`src/rtl/game_pkg.sv`:
```
// Shared types and helpers for the flappy bird game sequencer:
// FSM state encodings, frame tick line, BCD width and BCD increment.
package game_pkg;

  typedef enum logic [1:0] {
    ST_IDLE  = 2'd0,
    ST_PLAY  = 2'd1,
    ST_DYING = 2'd2,
    ST_OVER  = 2'd3
  } state_t;

  localparam int TICK_LINE = 480;
  localparam int BCD_W     = 8;

  localparam logic [BCD_W-1:0] BCD_MAX = 8'h99;

  // Two-digit BCD increment that holds at 99.
  function automatic logic [BCD_W-1:0] bcd_inc(
    input logic [BCD_W-1:0] v
  );
    logic [BCD_W-1:0] r;
    if (v == BCD_MAX)
      r = v;
    else if (v[3:0] == 4'd9)
      r = {v[7:4] + 4'd1, 4'd0};
    else
      r = {v[7:4], v[3:0] + 4'd1};
    return r;
  endfunction

endpackage

```
`src/rtl/game_sequencer_if.sv`:
```
// Bundle between the game sequencer and the bird/wall movers.
// master: sequencer (drives tick/run/reset/flap, reads collide/wall_passed).
interface game_sequencer_if;

  logic frame_tick;
  logic game_run;
  logic movers_rst;
  logic flap_pulse;
  logic collide;
  logic wall_passed;

  modport master (
    output frame_tick,
    output game_run,
    output movers_rst,
    output flap_pulse,
    input  collide,
    input  wall_passed
  );

  modport slave (
    input  frame_tick,
    input  game_run,
    input  movers_rst,
    input  flap_pulse,
    output collide,
    output wall_passed
  );

endinterface

```
`src/rtl/btn_debounce.sv`:
```
// Button debouncer: 2-flop sync, stability counter, press strobe.
// Ports: i_clk, i_rst_n (sync, active low), i_btn raw, o_press strobe.
module btn_debounce #(
  parameter int DEBOUNCE_CYCLES = 1_000_000,
  parameter int CNT_W           = 20
) (
  input  logic i_clk,
  input  logic i_rst_n,
  input  logic i_btn,
  output logic o_press
);

  logic             r_s0;
  logic             r_s1;
  logic             r_level;
  logic             r_level_d;
  logic [CNT_W-1:0] r_cnt;

  always_ff @(posedge i_clk) begin
    if (!i_rst_n) begin
      r_s0      <= 1'b0;
      r_s1      <= 1'b0;
      r_level   <= 1'b0;
      r_level_d <= 1'b0;
      r_cnt     <= '0;
    end else begin
      r_s0      <= i_btn;
      r_s1      <= r_s0;
      r_level_d <= r_level;
      // Any return to the accepted level restarts the count.
      if (r_s1 != r_level) begin
        if (r_cnt == CNT_W'(DEBOUNCE_CYCLES - 1)) begin
          r_level <= ~r_level;
          r_cnt   <= '0;
        end else begin
          r_cnt <= r_cnt + 1'b1;
        end
      end else begin
        r_cnt <= '0;
      end
    end
  end

  assign o_press = r_level & ~r_level_d;

endmodule

```
`src/rtl/game_sequencer.sv`:
```
// Flappy bird game controller: frame tick, button debounce, phase FSM,
// BCD score/best. Ports: CLK, rst_n, v_counter, btn_flap, btn_start,
// mv (mover bundle), score, best, state, status.
module game_sequencer
  import game_pkg::*;
#(
  parameter int DEBOUNCE_CYCLES = 1_000_000,
  parameter int DEATH_FRAMES    = 60,
  parameter int CNT_W           = 20
) (
  input  logic                CLK,
  input  logic                rst_n,
  input  logic [9:0]          v_counter,
  input  logic                btn_flap,
  input  logic                btn_start,
  game_sequencer_if.master    mv,
  output logic [BCD_W-1:0]    score,
  output logic [BCD_W-1:0]    best,
  output logic [1:0]          state,
  output logic [15:0]         status
);

  localparam int DW = $clog2(DEATH_FRAMES + 1);

  logic [9:0]       r_vc0;
  logic [9:0]       r_vc1;
  logic [9:0]       r_vc_prev;
  logic             w_tick;
  logic             w_flap_press;
  logic             w_start_press;
  logic             w_flap;
  state_t           r_state;
  logic [BCD_W-1:0] r_score;
  logic [BCD_W-1:0] r_best;
  logic             r_game_run;
  logic             r_movers_rst;
  logic             r_boot;
  logic [DW-1:0]    r_death;

  // v_counter comes from the pixel clock domain.
  always_ff @(posedge CLK) begin
    if (!rst_n) begin
      r_vc0     <= '0;
      r_vc1     <= '0;
      r_vc_prev <= '0;
    end else begin
      r_vc0     <= v_counter;
      r_vc1     <= r_vc0;
      r_vc_prev <= r_vc1;
    end
  end

  assign w_tick = (r_vc1 == 10'(TICK_LINE)) &&
                  (r_vc_prev != 10'(TICK_LINE));

  btn_debounce #(
    .DEBOUNCE_CYCLES (DEBOUNCE_CYCLES),
    .CNT_W           (CNT_W)
  ) u_db_flap (
    .i_clk   (CLK),
    .i_rst_n (rst_n),
    .i_btn   (btn_flap),
    .o_press (w_flap_press)
  );

  btn_debounce #(
    .DEBOUNCE_CYCLES (DEBOUNCE_CYCLES),
    .CNT_W           (CNT_W)
  ) u_db_start (
    .i_clk   (CLK),
    .i_rst_n (rst_n),
    .i_btn   (btn_start),
    .o_press (w_start_press)
  );

  // Flap goes out in the press cycle; a collision suppresses it.
  assign w_flap = (r_state == ST_PLAY) & w_flap_press & ~mv.collide;

  always_ff @(posedge CLK) begin
    if (!rst_n) begin
      r_state      <= ST_IDLE;
      r_score      <= '0;
      r_best       <= '0;
      r_game_run   <= 1'b0;
      r_movers_rst <= 1'b0;
      r_boot       <= 1'b1;
      r_death      <= '0;
    end else begin
      // r_boot gives the single mover reset after reset release.
      r_boot       <= 1'b0;
      r_movers_rst <= r_boot;
      unique case (r_state)
        ST_IDLE: begin
          if (w_start_press | w_flap_press) begin
            r_movers_rst <= 1'b1;
            r_score      <= '0;
            r_game_run   <= 1'b1;
            r_state      <= ST_PLAY;
          end
        end
        ST_PLAY: begin
          if (mv.collide) begin
            r_death    <= '0;
            r_game_run <= 1'b0;
            r_state    <= ST_DYING;
          end else if (mv.wall_passed) begin
            r_score <= bcd_inc(r_score);
          end
        end
        ST_DYING: begin
          if (w_tick) begin
            if (r_death == DW'(DEATH_FRAMES - 1)) begin
              r_state <= ST_OVER;
              // Packed BCD orders like plain unsigned.
              if (r_score > r_best)
                r_best <= r_score;
            end else begin
              r_death <= r_death + 1'b1;
            end
          end
        end
        ST_OVER: begin
          if (w_start_press) begin
            r_movers_rst <= 1'b1;
            r_score      <= '0;
            r_game_run   <= 1'b1;
            r_state      <= ST_PLAY;
          end
        end
        default: r_state <= ST_IDLE;
      endcase
    end
  end

  assign mv.frame_tick = w_tick;
  assign mv.game_run   = r_game_run;
  assign mv.movers_rst = r_movers_rst;
  assign mv.flap_pulse = w_flap;

  assign score  = r_score;
  assign best   = r_best;
  assign state  = r_state;
  assign status = (r_state == ST_OVER) ?
                  {r_score, r_best} :
                  {r_score, 6'b0, r_state};

endmodule

```
`src/flat_wrapper.sv`:
```
// flat-port wrapper written by rule: the top's interface ports become plain ports
module game_sequencer_flat import game_pkg::*;
#(
  parameter int DEBOUNCE_CYCLES = 1_000_000,
  parameter int DEATH_FRAMES    = 60,
  parameter int CNT_W           = 20
)
  (CLK, rst_n, v_counter, btn_flap, btn_start, score, best, state, status, mv_frame_tick, mv_game_run, mv_movers_rst, mv_flap_pulse, mv_collide, mv_wall_passed);
  game_sequencer_if mv_i ();
  input  logic CLK;
  input  logic rst_n;
  input  logic [9:0] v_counter;
  input  logic btn_flap;
  input  logic btn_start;
  output logic [BCD_W-1:0] score;
  output logic [BCD_W-1:0] best;
  output logic [1:0] state;
  output logic [15:0] status;
  output wire logic [$bits(mv_i.frame_tick)-1:0] mv_frame_tick;
  output wire logic [$bits(mv_i.game_run)-1:0] mv_game_run;
  output wire logic [$bits(mv_i.movers_rst)-1:0] mv_movers_rst;
  output wire logic [$bits(mv_i.flap_pulse)-1:0] mv_flap_pulse;
  input wire logic [$bits(mv_i.collide)-1:0] mv_collide;
  input wire logic [$bits(mv_i.wall_passed)-1:0] mv_wall_passed;
  assign mv_frame_tick = mv_i.frame_tick;
  assign mv_game_run = mv_i.game_run;
  assign mv_movers_rst = mv_i.movers_rst;
  assign mv_flap_pulse = mv_i.flap_pulse;
  assign mv_i.collide = mv_collide;
  assign mv_i.wall_passed = mv_wall_passed;
  game_sequencer #(.DEBOUNCE_CYCLES(DEBOUNCE_CYCLES), .DEATH_FRAMES(DEATH_FRAMES), .CNT_W(CNT_W)) u_core (.CLK(CLK), .rst_n(rst_n), .v_counter(v_counter), .btn_flap(btn_flap), .btn_start(btn_start), .mv(mv_i), .score(score), .best(best), .state(state), .status(status));
endmodule
```
`config.mk`:
```
export PLATFORM = ihp-sg13g2
export DESIGN_NAME = game_sequencer_flat
export DESIGN_NICKNAME = d
export VERILOG_FILES = /design/src/rtl/game_pkg.sv /design/src/rtl/game_sequencer_if.sv /design/src/rtl/btn_debounce.sv /design/src/rtl/game_sequencer.sv /design/src/flat_wrapper.sv
export SDC_FILE = /design/constraint.sdc
export NUM_CORES = 1
export LEC_CHECK = 0
export BUFFER_PORTS_ARGS = -buffer_cell sg13g2_buf_1
export CAP_MARGIN = 20
export CORE_MARGIN = 20
export CORE_UTILIZATION = 50
export DETAILED_ROUTE_END_ITERATION = 10
export GPL_ROUTABILITY_DRIVEN = 0
export GPL_TIMING_DRIVEN = 0
export PLACE_DENSITY = 0.7
export SYNTH_ARGS = -nofsm -noshare
export SYNTH_HDL_FRONTEND = slang
export SYNTH_HIERARCHICAL = 1
export SYNTH_SLANG_ARGS = --single-unit
```
`constraint.sdc`:
```
create_clock -name CLK -period 1.3 [get_ports CLK]
set_input_delay 0.065 -clock CLK [delete_from_list [all_inputs] [get_ports CLK]]
set_output_delay 0.065 -clock CLK [all_outputs]
set_load 0.005 [all_outputs]
```
==> flow_metrics.env, run 1 <==
export IMPL_p_leak_nw=431.6
export IMPL_grt_ovfl_total=0
export IMPL_clock_path_buffers=2
export IMPL_num_vias=4371
export IMPL_r2r_slack_ns=-0.02
export IMPL_nNetsFinal=833
export IMPL_tightest_slew_ns=0.3308
export IMPL_nWellTaps=0
export IMPL_powerDensity_mw_per_mm2=507.6
export IMPL_grt_max_degree=17
export IMPL_antenna_cells=0
export IMPL_fin_skew_ns=0.006601
export IMPL_startpoint_type="flop"
export IMPL_gr_usage_all_layers_pct=7.266
export IMPL_route_antenna_remaining_nets=0
export IMPL_yosysTopAreaCell="dfrbpq_1"
export IMPL_num_rows=35
export IMPL_critPathCapture="u_core/best[1]"
export IMPL_synthesis_area_sq_mm=0.009502
export IMPL_path_max_fanout=8
export IMPL_yosys_top_cells_area="dfrbpq_1 54%, xor2_1 5.8%, and2_1 5.7%"
export IMPL_avgSynthCellArea_sq_um=17.56
export IMPL_violations="max-fanout violations, negative setup slack"
export IMPL_drv_fanout=1
export IMPL_die_h_um=177.9
export IMPL_r2r_start="u_core/score[5]"
export IMPL_drive_gt1_share_pct=13.99
export IMPL_setup_worst_path_start="u_core/score[5]"
export IMPL_hp_class="in -> reg"
export IMPL_drv_slew=0
export IMPL_rsz0062_at_grt="yes"
export IMPL_coreArea_sq_mm=0.01816
export IMPL_regArea_sq_mm=0.005193
export IMPL_grt_pass1_vias=4246
export IMPL_multi_input_area_sq_mm=0.004090
export IMPL_period_needed_ns=1.319
export IMPL_hpwl_um=12040
export IMPL_drc=0
export IMPL_clock_fmax_mhz=758.1
export IMPL_synth_top_area_share_pct=54.13
export IMPL_fin_ws_ns=-0.01916
export IMPL_clk_pin_slew_ns=0.04
export IMPL_stdcell_count=822
export IMPL_cp_arrival_ns=1.54
export IMPL_yosysWarnings=6
export IMPL_cp_data_required_time_ns=1.52
export IMPL_fill_cells=873
export IMPL_ys_ff_latch=105
export IMPL_hold_slack_ns=0.04929
export IMPL_first_iter_violations=191
export IMPL_clock_latency_ns=0.34
export IMPL_drt_vias_per_instance=5.318
export IMPL_cts_root_buf="buf_4"
export IMPL_dieArea_sq_mm=0.03163
export IMPL_rr_endpoint="u_core/best[1]"
export IMPL_synth_distinct_cells=36
export IMPL_path_class="reg -> reg"
export IMPL_die_w_um=177.9
export IMPL_ir_drop_mv=8.682
export IMPL_setup_violations=6
export IMPL_syn_inst=541
export IMPL_port_buffers=53
export IMPL_end_kind="flop"
export IMPL_setup_tns_ns=-0.06548
export IMPL_initial_utilization_pct=52.32
export IMPL_wl_per_cell_um=21.09
export IMPL_r2r_cells=9
export IMPL_cts_buffers=17
export IMPL_wl_um=17340
export IMPL_synth_top_flop_cell="dfrbpq_1"
export IMPL_io_pins=54
export IMPL_cts_sinks=105
export IMPL_grt_pass1_wl_um=26670
export IMPL_cts_tree="done"
export IMPL_power_mw=6.302
export IMPL_hold_viol=0
export IMPL_dr_pass1_iters=4
export IMPL_dpl_cell_count=719
export IMPL_max_slew_margin_rel_pct=86.81
export IMPL_yosysSeqAreaShare_pct=54.13
export IMPL_outcome="finished with violations"
export IMPL_syn_to_final_growth_pct=30.67
export IMPL_antenna_found_initial=0
export IMPL_cts_htree_levels=4
export IMPL_maxCapViolCount=0
export IMPL_fin_crit_sh_pct=101.5
-- cell usage after synthesis (3+ instances only) --
cell type and number:
nand2b_1 15, o21ai_1 30, nor4_2 4, nor2b_1 18, buf_8 4, a221oi_1 3
nand2_1 31, buf_1 18, inv_1 16, xnor2_1 13, or4_1 3, and3_1 7
buf_4 4, buf_2 3, nor2_1 59, and4_1 8, and2_1 60, nand3_1 30
nand4_1 12, a21oi_1 17, tiehi 3, xor2_1 38, a22oi_1 3, dfrbpq_1 105
nor4_1 10, a21o_1 12
-- worst min-delay path by stage --
stage                      start                    endpoint  slack [ns]  cells past startpoint
floorplan                  rst_n    u_core/u_db_flap/r_level        0.15                      1
finish                     rst_n  u_core/u_db_flap/r_level_d        0.05                      3
detailed placement  v_counter[0]             u_core/r_vc0[0]        0.22                      2
global route               rst_n       u_core/u_db_flap/r_s1        0.04                      3
global placement    v_counter[3]             u_core/r_vc0[3]        0.22                      2
CTS                        rst_n       u_core/u_db_flap/r_s0        0.04                      3
-- report_power, final --
| group | internal, mW | switching (mW) |
|---|---|---|
| combinational | 0.0641 | 0.0849 |
| clock | 0.945 | 0.784 |
| sequential | 4.41 | 0.00971 |
-- logic make-up after synthesis --
logic type	count (synthesis)	share of synthesized area, %
multiplexers	2	0.3819
buffers and inverters	45	4.182
AND/OR/NAND/NOR	269	26.24
AO/OA/AOI/OAI	66	7.045
other	3	0.2291
flip-flops	105	54.13
XOR/XNOR	51	7.791
-- layout make-up --
| type | count | share of cell area [%] |
|---|---|---|
| timing repair buffer | 160 | 12.74 |
| multi-input combinational | 388 | 32.94 |
| inverter | 16 | 0.7014 |
| clock buffer | 17 | 3.157 |
| buffer | 24 | 2.192 |
| clock inverter | 7 | 0.3069 |
| tie | 105 | 6.138 |
| sequential | 105 | 41.82 |
-- placed cells by master (no fill, tap or decap), drive strengths merged, types with 13 or more instances in the layout --
master / n
nand2: 31
o21ai: 30
buf: 188
dfrbpq: 105
and2: 60
xnor2: 13
nand3: 30
dlygate4sd3: 13
nor2: 61
tiehi: 105
nor2b: 19
xor2: 38
a21oi: 18
inv: 23
nor4: 14
nand2b: 15
-- per-layer routing --
metal | global-route usage, % | wire length (um) | vias up
Metal5 | 0 | 0 | -
Metal4 | 0.1299 | 580 | 0
Metal3 | 10.05 | 6477 | 100
Metal2 | 20.11 | 10280 | 1929
Metal1 | - | - | 2342
-- registers in the layout (all words and copies together) (netlist names), 2 cells and up --
signal                   flops
u_core/state                 2
u_core/u_db_flap/r_cnt      20
u_core/r_vc_prev            10
u_core/r_vc0                10
u_core/score                 8
u_core/best                  8
u_core/r_vc1                10
u_core/r_death               6
u_core/u_db_start/r_cnt     20
-- stage by stage --
stage	utilization, %	setup WS [ns]	cell area (sq um)
detailed placement	59.47	-0.5234	10800
CTS	65.88	-0.002055	11970
floorplan	-	0.009628	10250
global route	68.36	-0.09640	12420
finish	68.36	-0.01916	12420
global placement	58.55	-0.3829	10630
-- critical path, stage by stage (launching register included) --
cell	delay, ns
dfrbpq_2	0.22
buf_8	0.09
buf_16	0.07
nor2b_2	0.08
o21ai_1	0.10
nand3_1	0.13
a221oi_1	0.20
nor4_2	0.09
buf_2	0.11
a21o_1	0.11
-- repair_timing --
item	in CTS	in global routing
pin swaps	26	35
resized for setup	67	35
hold buffers	13	0
hold endpoints to repair	13	0
cloned	0	0
setup buffers	36	37
endpoints found under the setup margin	51	41
Power figures use the tool's default switching activity.
==> inputs of run 2 (changes only) <==
Settings changed: CORE_MARGIN 20 to unset.
==> flow_metrics.env, run 2 (synthesis gave the netlist of run 1 again) <==
export IMPL_drive_gt1_share_pct=12.80
export IMPL_pre_cts_slack_ns=-0.5414
export IMPL_path_class="reg -> reg"
export IMPL_hold_slack_ns=0.04883
export IMPL_maxCapViolCount=0
export IMPL_regArea_sq_mm=0.005182
export IMPL_outcome="finished with violations"
export IMPL_dr_pass1_iters=4
export IMPL_powerDensity_mw_per_mm2=515.7
export IMPL_clock_path_buffers=2
export IMPL_metal2_length_um=9450
export IMPL_path_max_fanout=5
export IMPL_fill_cells=941
export IMPL_cp_arrival_ns=1.58
export IMPL_cts_root_buf="buf_4"
export IMPL_violations="max-fanout violations, negative setup slack"
export IMPL_die_h_um=172.9
export IMPL_tightest_slew_ns=0.3095
export IMPL_initial_utilization_pct=50.86
export IMPL_cp_data_required_time_ns=1.52
export IMPL_syn_to_final_growth_pct=28.28
export IMPL_max_slew_margin_rel_pct=87.66
export IMPL_ir_drop_mv=6.276
export IMPL_rsz0062_at_grt="yes"
export IMPL_io_pins=54
export IMPL_grt_ovfl_total=0
export IMPL_multi_input_area_sq_mm=0.004070
export IMPL_fin_skew_ns=0.005775
export IMPL_setup_violations=12
export IMPL_num_rows=36
export IMPL_clock_fmax_mhz=739.7
export IMPL_grt_max_degree=17
export IMPL_wl_metal4_um=499
export IMPL_wl_per_cell_um=20.20
export IMPL_clk_pin_slew_ns=0.04
export IMPL_die_w_um=172.9
export IMPL_cts_buffers=17
export IMPL_reg_largest_list="u_core/u_db_flap/r_cnt: 20 flops, u_core/u_db_start/r_cnt: 20 flops"
export IMPL_drc=0
export IMPL_design_area_sq_mm=0.01219
export IMPL_end_kind="flop"
export IMPL_power_mw=6.286
export IMPL_drt_vias_per_instance=5.369
export IMPL_fin_ws_ns=-0.05194
export IMPL_period_needed_ns=1.352
export IMPL_metal3_length_um=6313
export IMPL_startpoint_type="flop"
export IMPL_final_common_cell="buf_1"
export IMPL_cts_sinks=105
export IMPL_antenna_found_initial=0
export IMPL_port_buffers=53
export IMPL_final_util_pct=65.25
export IMPL_setup_tns_ns=-0.4072
export IMPL_hp_class="in -> reg"
export IMPL_hold_viol=0
export IMPL_fin_crit_sh_pct=104.0
export IMPL_wl_um=16260
export IMPL_dieArea_sq_mm=0.02988
export IMPL_final_cell_mix="123 x buf_1, 105 x tiehi, 84 x dfrbpq_1, 60 x and2_1, 57 x nor2_1"
export IMPL_first_iter_violations=267
export IMPL_grt_pass1_wl_um=25930
export IMPL_post_dp_cell_area_sq_mm=0.01080
export IMPL_grt_pass1_vias=4186
export IMPL_gr_usage_all_layers_pct=7.303
export IMPL_antenna_cells=0
export IMPL_hpwl_um=11240
export IMPL_clock_latency_ns=0.34
export IMPL_stdcell_count=805
export IMPL_drv_fanout=1
export IMPL_nWellTaps=0
export IMPL_cts_tree="done"
export IMPL_num_vias=4322
export IMPL_nNetsFinal=816
export IMPL_cts_htree_levels=4
export IMPL_dpl_cell_count=719
export IMPL_drv_slew=0
export IMPL_coreArea_sq_mm=0.01868
export IMPL_route_antenna_remaining_nets=0
export IMPL_p_leak_nw=470.0
## run 2: final cells by class
type	instances	area share [%]
Multi-Input combinational cell	388	33.39
Sequential cell	105	42.51
Inverter	16	0.7443
Clock buffer	17	3.215
Timing Repair Buffer	148	12.09
Buffer	19	1.489
Tie cell	105	6.252
Clock inverter	7	0.3126
## run 2: power breakdown
group / switching [mW] / internal (mW) / total [mW]
Clock: 0.771 / 0.946 / 1.72
Combinational: 0.0813 / 0.0636 / 0.145
Sequential: 0.00988 / 4.41 / 4.42
## run 2: metal layers
| layer | global-route usage, % | vias to the layer above | share of wire, % |
|---|---|---|---|
| Metal5 | 0 | - | 0 |
| Metal3 | 10.22 | 96 | 39 |
| Metal1 | - | 2311 | - |
| Metal2 | 20.07 | 1915 | 58 |
| Metal4 | 0.1353 | 0 | 3.1 |
## run 2: final timing paths
path / slack, ns / from / endpoint / cells after the start
worst max-delay path: -0.05 / u_core/r_vc1[1] / u_core/best[3] / 7
worst min-delay path: 0.05 / rst_n / u_core/u_db_start/r_level / 3
worst max register to register: -0.05 / u_core/r_vc1[1] / u_core/best[3] / 7
worst min register to register: 0.26 / u_core/u_db_start/r_s0 / u_core/u_db_start/r_s1 / 1
## run 2: critical path, stage by stage (launching register included)
cell,delay [ns]
dfrbpq_1,0.18
or4_1,0.22
nor4_2,0.13
nand3b_1,0.15
buf_4,0.12
nor4_2,0.17
buf_2,0.15
a21o_1,0.11
## run 2: timing repair
item,in CTS,in global routing
hold endpoints to repair,13,0
setup buffers,30,29
pin swaps,24,37
endpoints found under the setup margin,51,41
gates resized for setup,57,32
hold buffers,13,0
==> inputs of run 3 (changes only) <==
--- a/constraint.sdc
+++ b/constraint.sdc
@@ -3,2 +3,2 @@
 set_output_delay 0.065 -clock CLK [all_outputs]
-set_load 0.005 [all_outputs]
+set_load 0.01 [all_outputs]
==> flow_metrics.env, run 3 (synthesis gave the netlist of run 1 again) <==
export IMPL_global_route_usage_metal3_pct=10.22
export IMPL_outcome="finished with violations"
export IMPL_reg_largest_list="u_core/u_db_flap/r_cnt: 20 flops, u_core/u_db_start/r_cnt: 20 flops"
export IMPL_drt_vias_per_instance=5.368
export IMPL_cts_htree_levels=4
export IMPL_setup_violations=12
export IMPL_dr_pass1_iters=4
export IMPL_hp_class="in -> reg"
export IMPL_drv_slew=0
export IMPL_final_common_cell="buf_1"
export IMPL_fin_ws_ns=-0.05215
export IMPL_cts_root_buf="buf_4"
export IMPL_maxCapViolCount=0
export IMPL_grt_pass1_vias=4186
export IMPL_clock_fmax_mhz=739.6
export IMPL_drv_fanout=1
export IMPL_route_antenna_remaining_nets=0
export IMPL_cp_data_required_time_ns=1.52
export IMPL_clock_path_buffers=2
export IMPL_drc=0
export IMPL_grt_pass1_wl_um=25930
export IMPL_startpoint_type="flop"
export IMPL_hold_viol=0
export IMPL_clock_latency_ns=0.34
export IMPL_wl_um=16260
export IMPL_ir_drop_mv=6.276
export IMPL_violations="max-fanout violations, negative setup slack"
export IMPL_max_slew_margin_rel_pct=87.91
export IMPL_grt_use_metal2_pct=20.07
export IMPL_nWellTaps=0
export IMPL_num_vias=4321
export IMPL_rsz0062_at_grt="yes"
export IMPL_hpwl_um=11240
export IMPL_nNetsFinal=816
export IMPL_end_kind="flop"
export IMPL_cts_buffers=17
export IMPL_initial_utilization_pct=50.86
export IMPL_dieArea_sq_mm=0.02988
export IMPL_fill_cells=939
export IMPL_dpl_cell_count=719
export IMPL_metal4_usage_pct=0.1353
export IMPL_period_needed_ns=1.352
export IMPL_cts_sinks=105
export IMPL_cts_tree="done"
export IMPL_fin_crit_sh_pct=104.0
export IMPL_die_w_um=172.9
export IMPL_drive_gt1_share_pct=12.80
export IMPL_regArea_sq_mm=0.005182
export IMPL_grt_max_degree=17
export IMPL_coreArea_sq_mm=0.01868
export IMPL_path_max_fanout=5
export IMPL_antenna_found_initial=0
export IMPL_io_pins=54
export IMPL_path_class="reg -> reg"
export IMPL_first_iter_violations=272
export IMPL_cp_arrival_ns=1.58
export IMPL_gr_usage_all_layers_pct=7.303
export IMPL_num_rows=36
export IMPL_syn_to_final_growth_pct=28.43
export IMPL_top_usage_layer="Metal2"
export IMPL_wl_per_cell_um=20.20
export IMPL_grt_ovfl_total=0
export IMPL_stdcell_count=805
export IMPL_antenna_cells=0
export IMPL_fin_skew_ns=0.005775
export IMPL_die_h_um=172.9
export IMPL_multi_input_area_sq_mm=0.004070
export IMPL_clk_pin_slew_ns=0.04
export IMPL_final_cell_mix="123 x buf_1, 105 x tiehi, 84 x dfrbpq_1, 60 x and2_1, 57 x nor2_1"
export IMPL_port_buffers=53
export IMPL_post_dp_cell_area_sq_mm=0.01080
export IMPL_p_leak_nw=469.8
export IMPL_tightest_slew_ns=0.3033
export IMPL_design_area_sq_mm=0.01220
export IMPL_powerDensity_mw_per_mm2=515.1
## run 3: final timing paths
| check | start | to | slack [ns] | cells after the start |
|---|---|---|---|---|
| worst min register to register | u_core/u_db_start/r_s0 | u_core/u_db_start/r_s1 | 0.26 | 1 |
| worst min-delay path | rst_n | u_core/u_db_start/r_level | 0.05 | 3 |
| worst max-delay path | u_core/r_vc1[1] | u_core/best[3] | -0.05 | 7 |
| worst max register to register | u_core/r_vc1[1] | u_core/best[3] | -0.05 | 7 |
## run 3: stage by stage
stage	util, %	hold WS, ns	setup slack (ns)	total power, mW	TNS [ns]
finish	65.33	0.04893	-0.05215	6.286	-0.3875
global route	65.33	0.06056	-0.1693	6.472	-2.013
CTS	63.67	0.04586	-0.007040	6.322	-0.01263
detailed placement	57.82	0.2153	-0.5414	4.578	-12.54
global placement	56.93	0.2161	-0.4001	4.569	-3.975
floorplan	-	0.1515	0.009625	4.542	0
## run 3: critical path, stage by stage (launching register included)
cell and delay, ns:
dfrbpq_1 0.18, or4_1 0.22, nor4_2 0.13, nand3b_1 0.15, buf_4 0.12, nor4_2 0.17, buf_2 0.15, a21o_1 0.11
## run 3: layout make-up
cell class | count | area share, %
multi-input combinational | 388 | 33.35
clock buffer | 17 | 3.211
timing repair buffer | 148 | 12.19
inverter | 16 | 0.7434
tie | 105 | 6.244
sequential | 105 | 42.46
buffer | 19 | 1.487
clock inverter | 7 | 0.3122
## run 3: per-layer routing
metal | vias to the layer above | wire length [um]
Metal5 | - | 0
Metal4 | 0 | 511
Metal3 | 93 | 6302
Metal2 | 1916 | 9443
Metal1 | 2312 | -
## run 3: timing repair
action | 4_1_cts | 5_1_grt
endpoints found under the setup margin | 51 | 41
hold buffers | 13 | 0
pin swaps | 24 | 37
setup buffers | 30 | 29
hold endpoints to repair | 13 | 0
gates resized for setup | 57 | 33
## run 3: report_power, final
group / internal [mW] / switching, mW
Combinational: 0.0636 / 0.0816
Clock: 0.946 / 0.771
Sequential: 4.41 / 0.00987
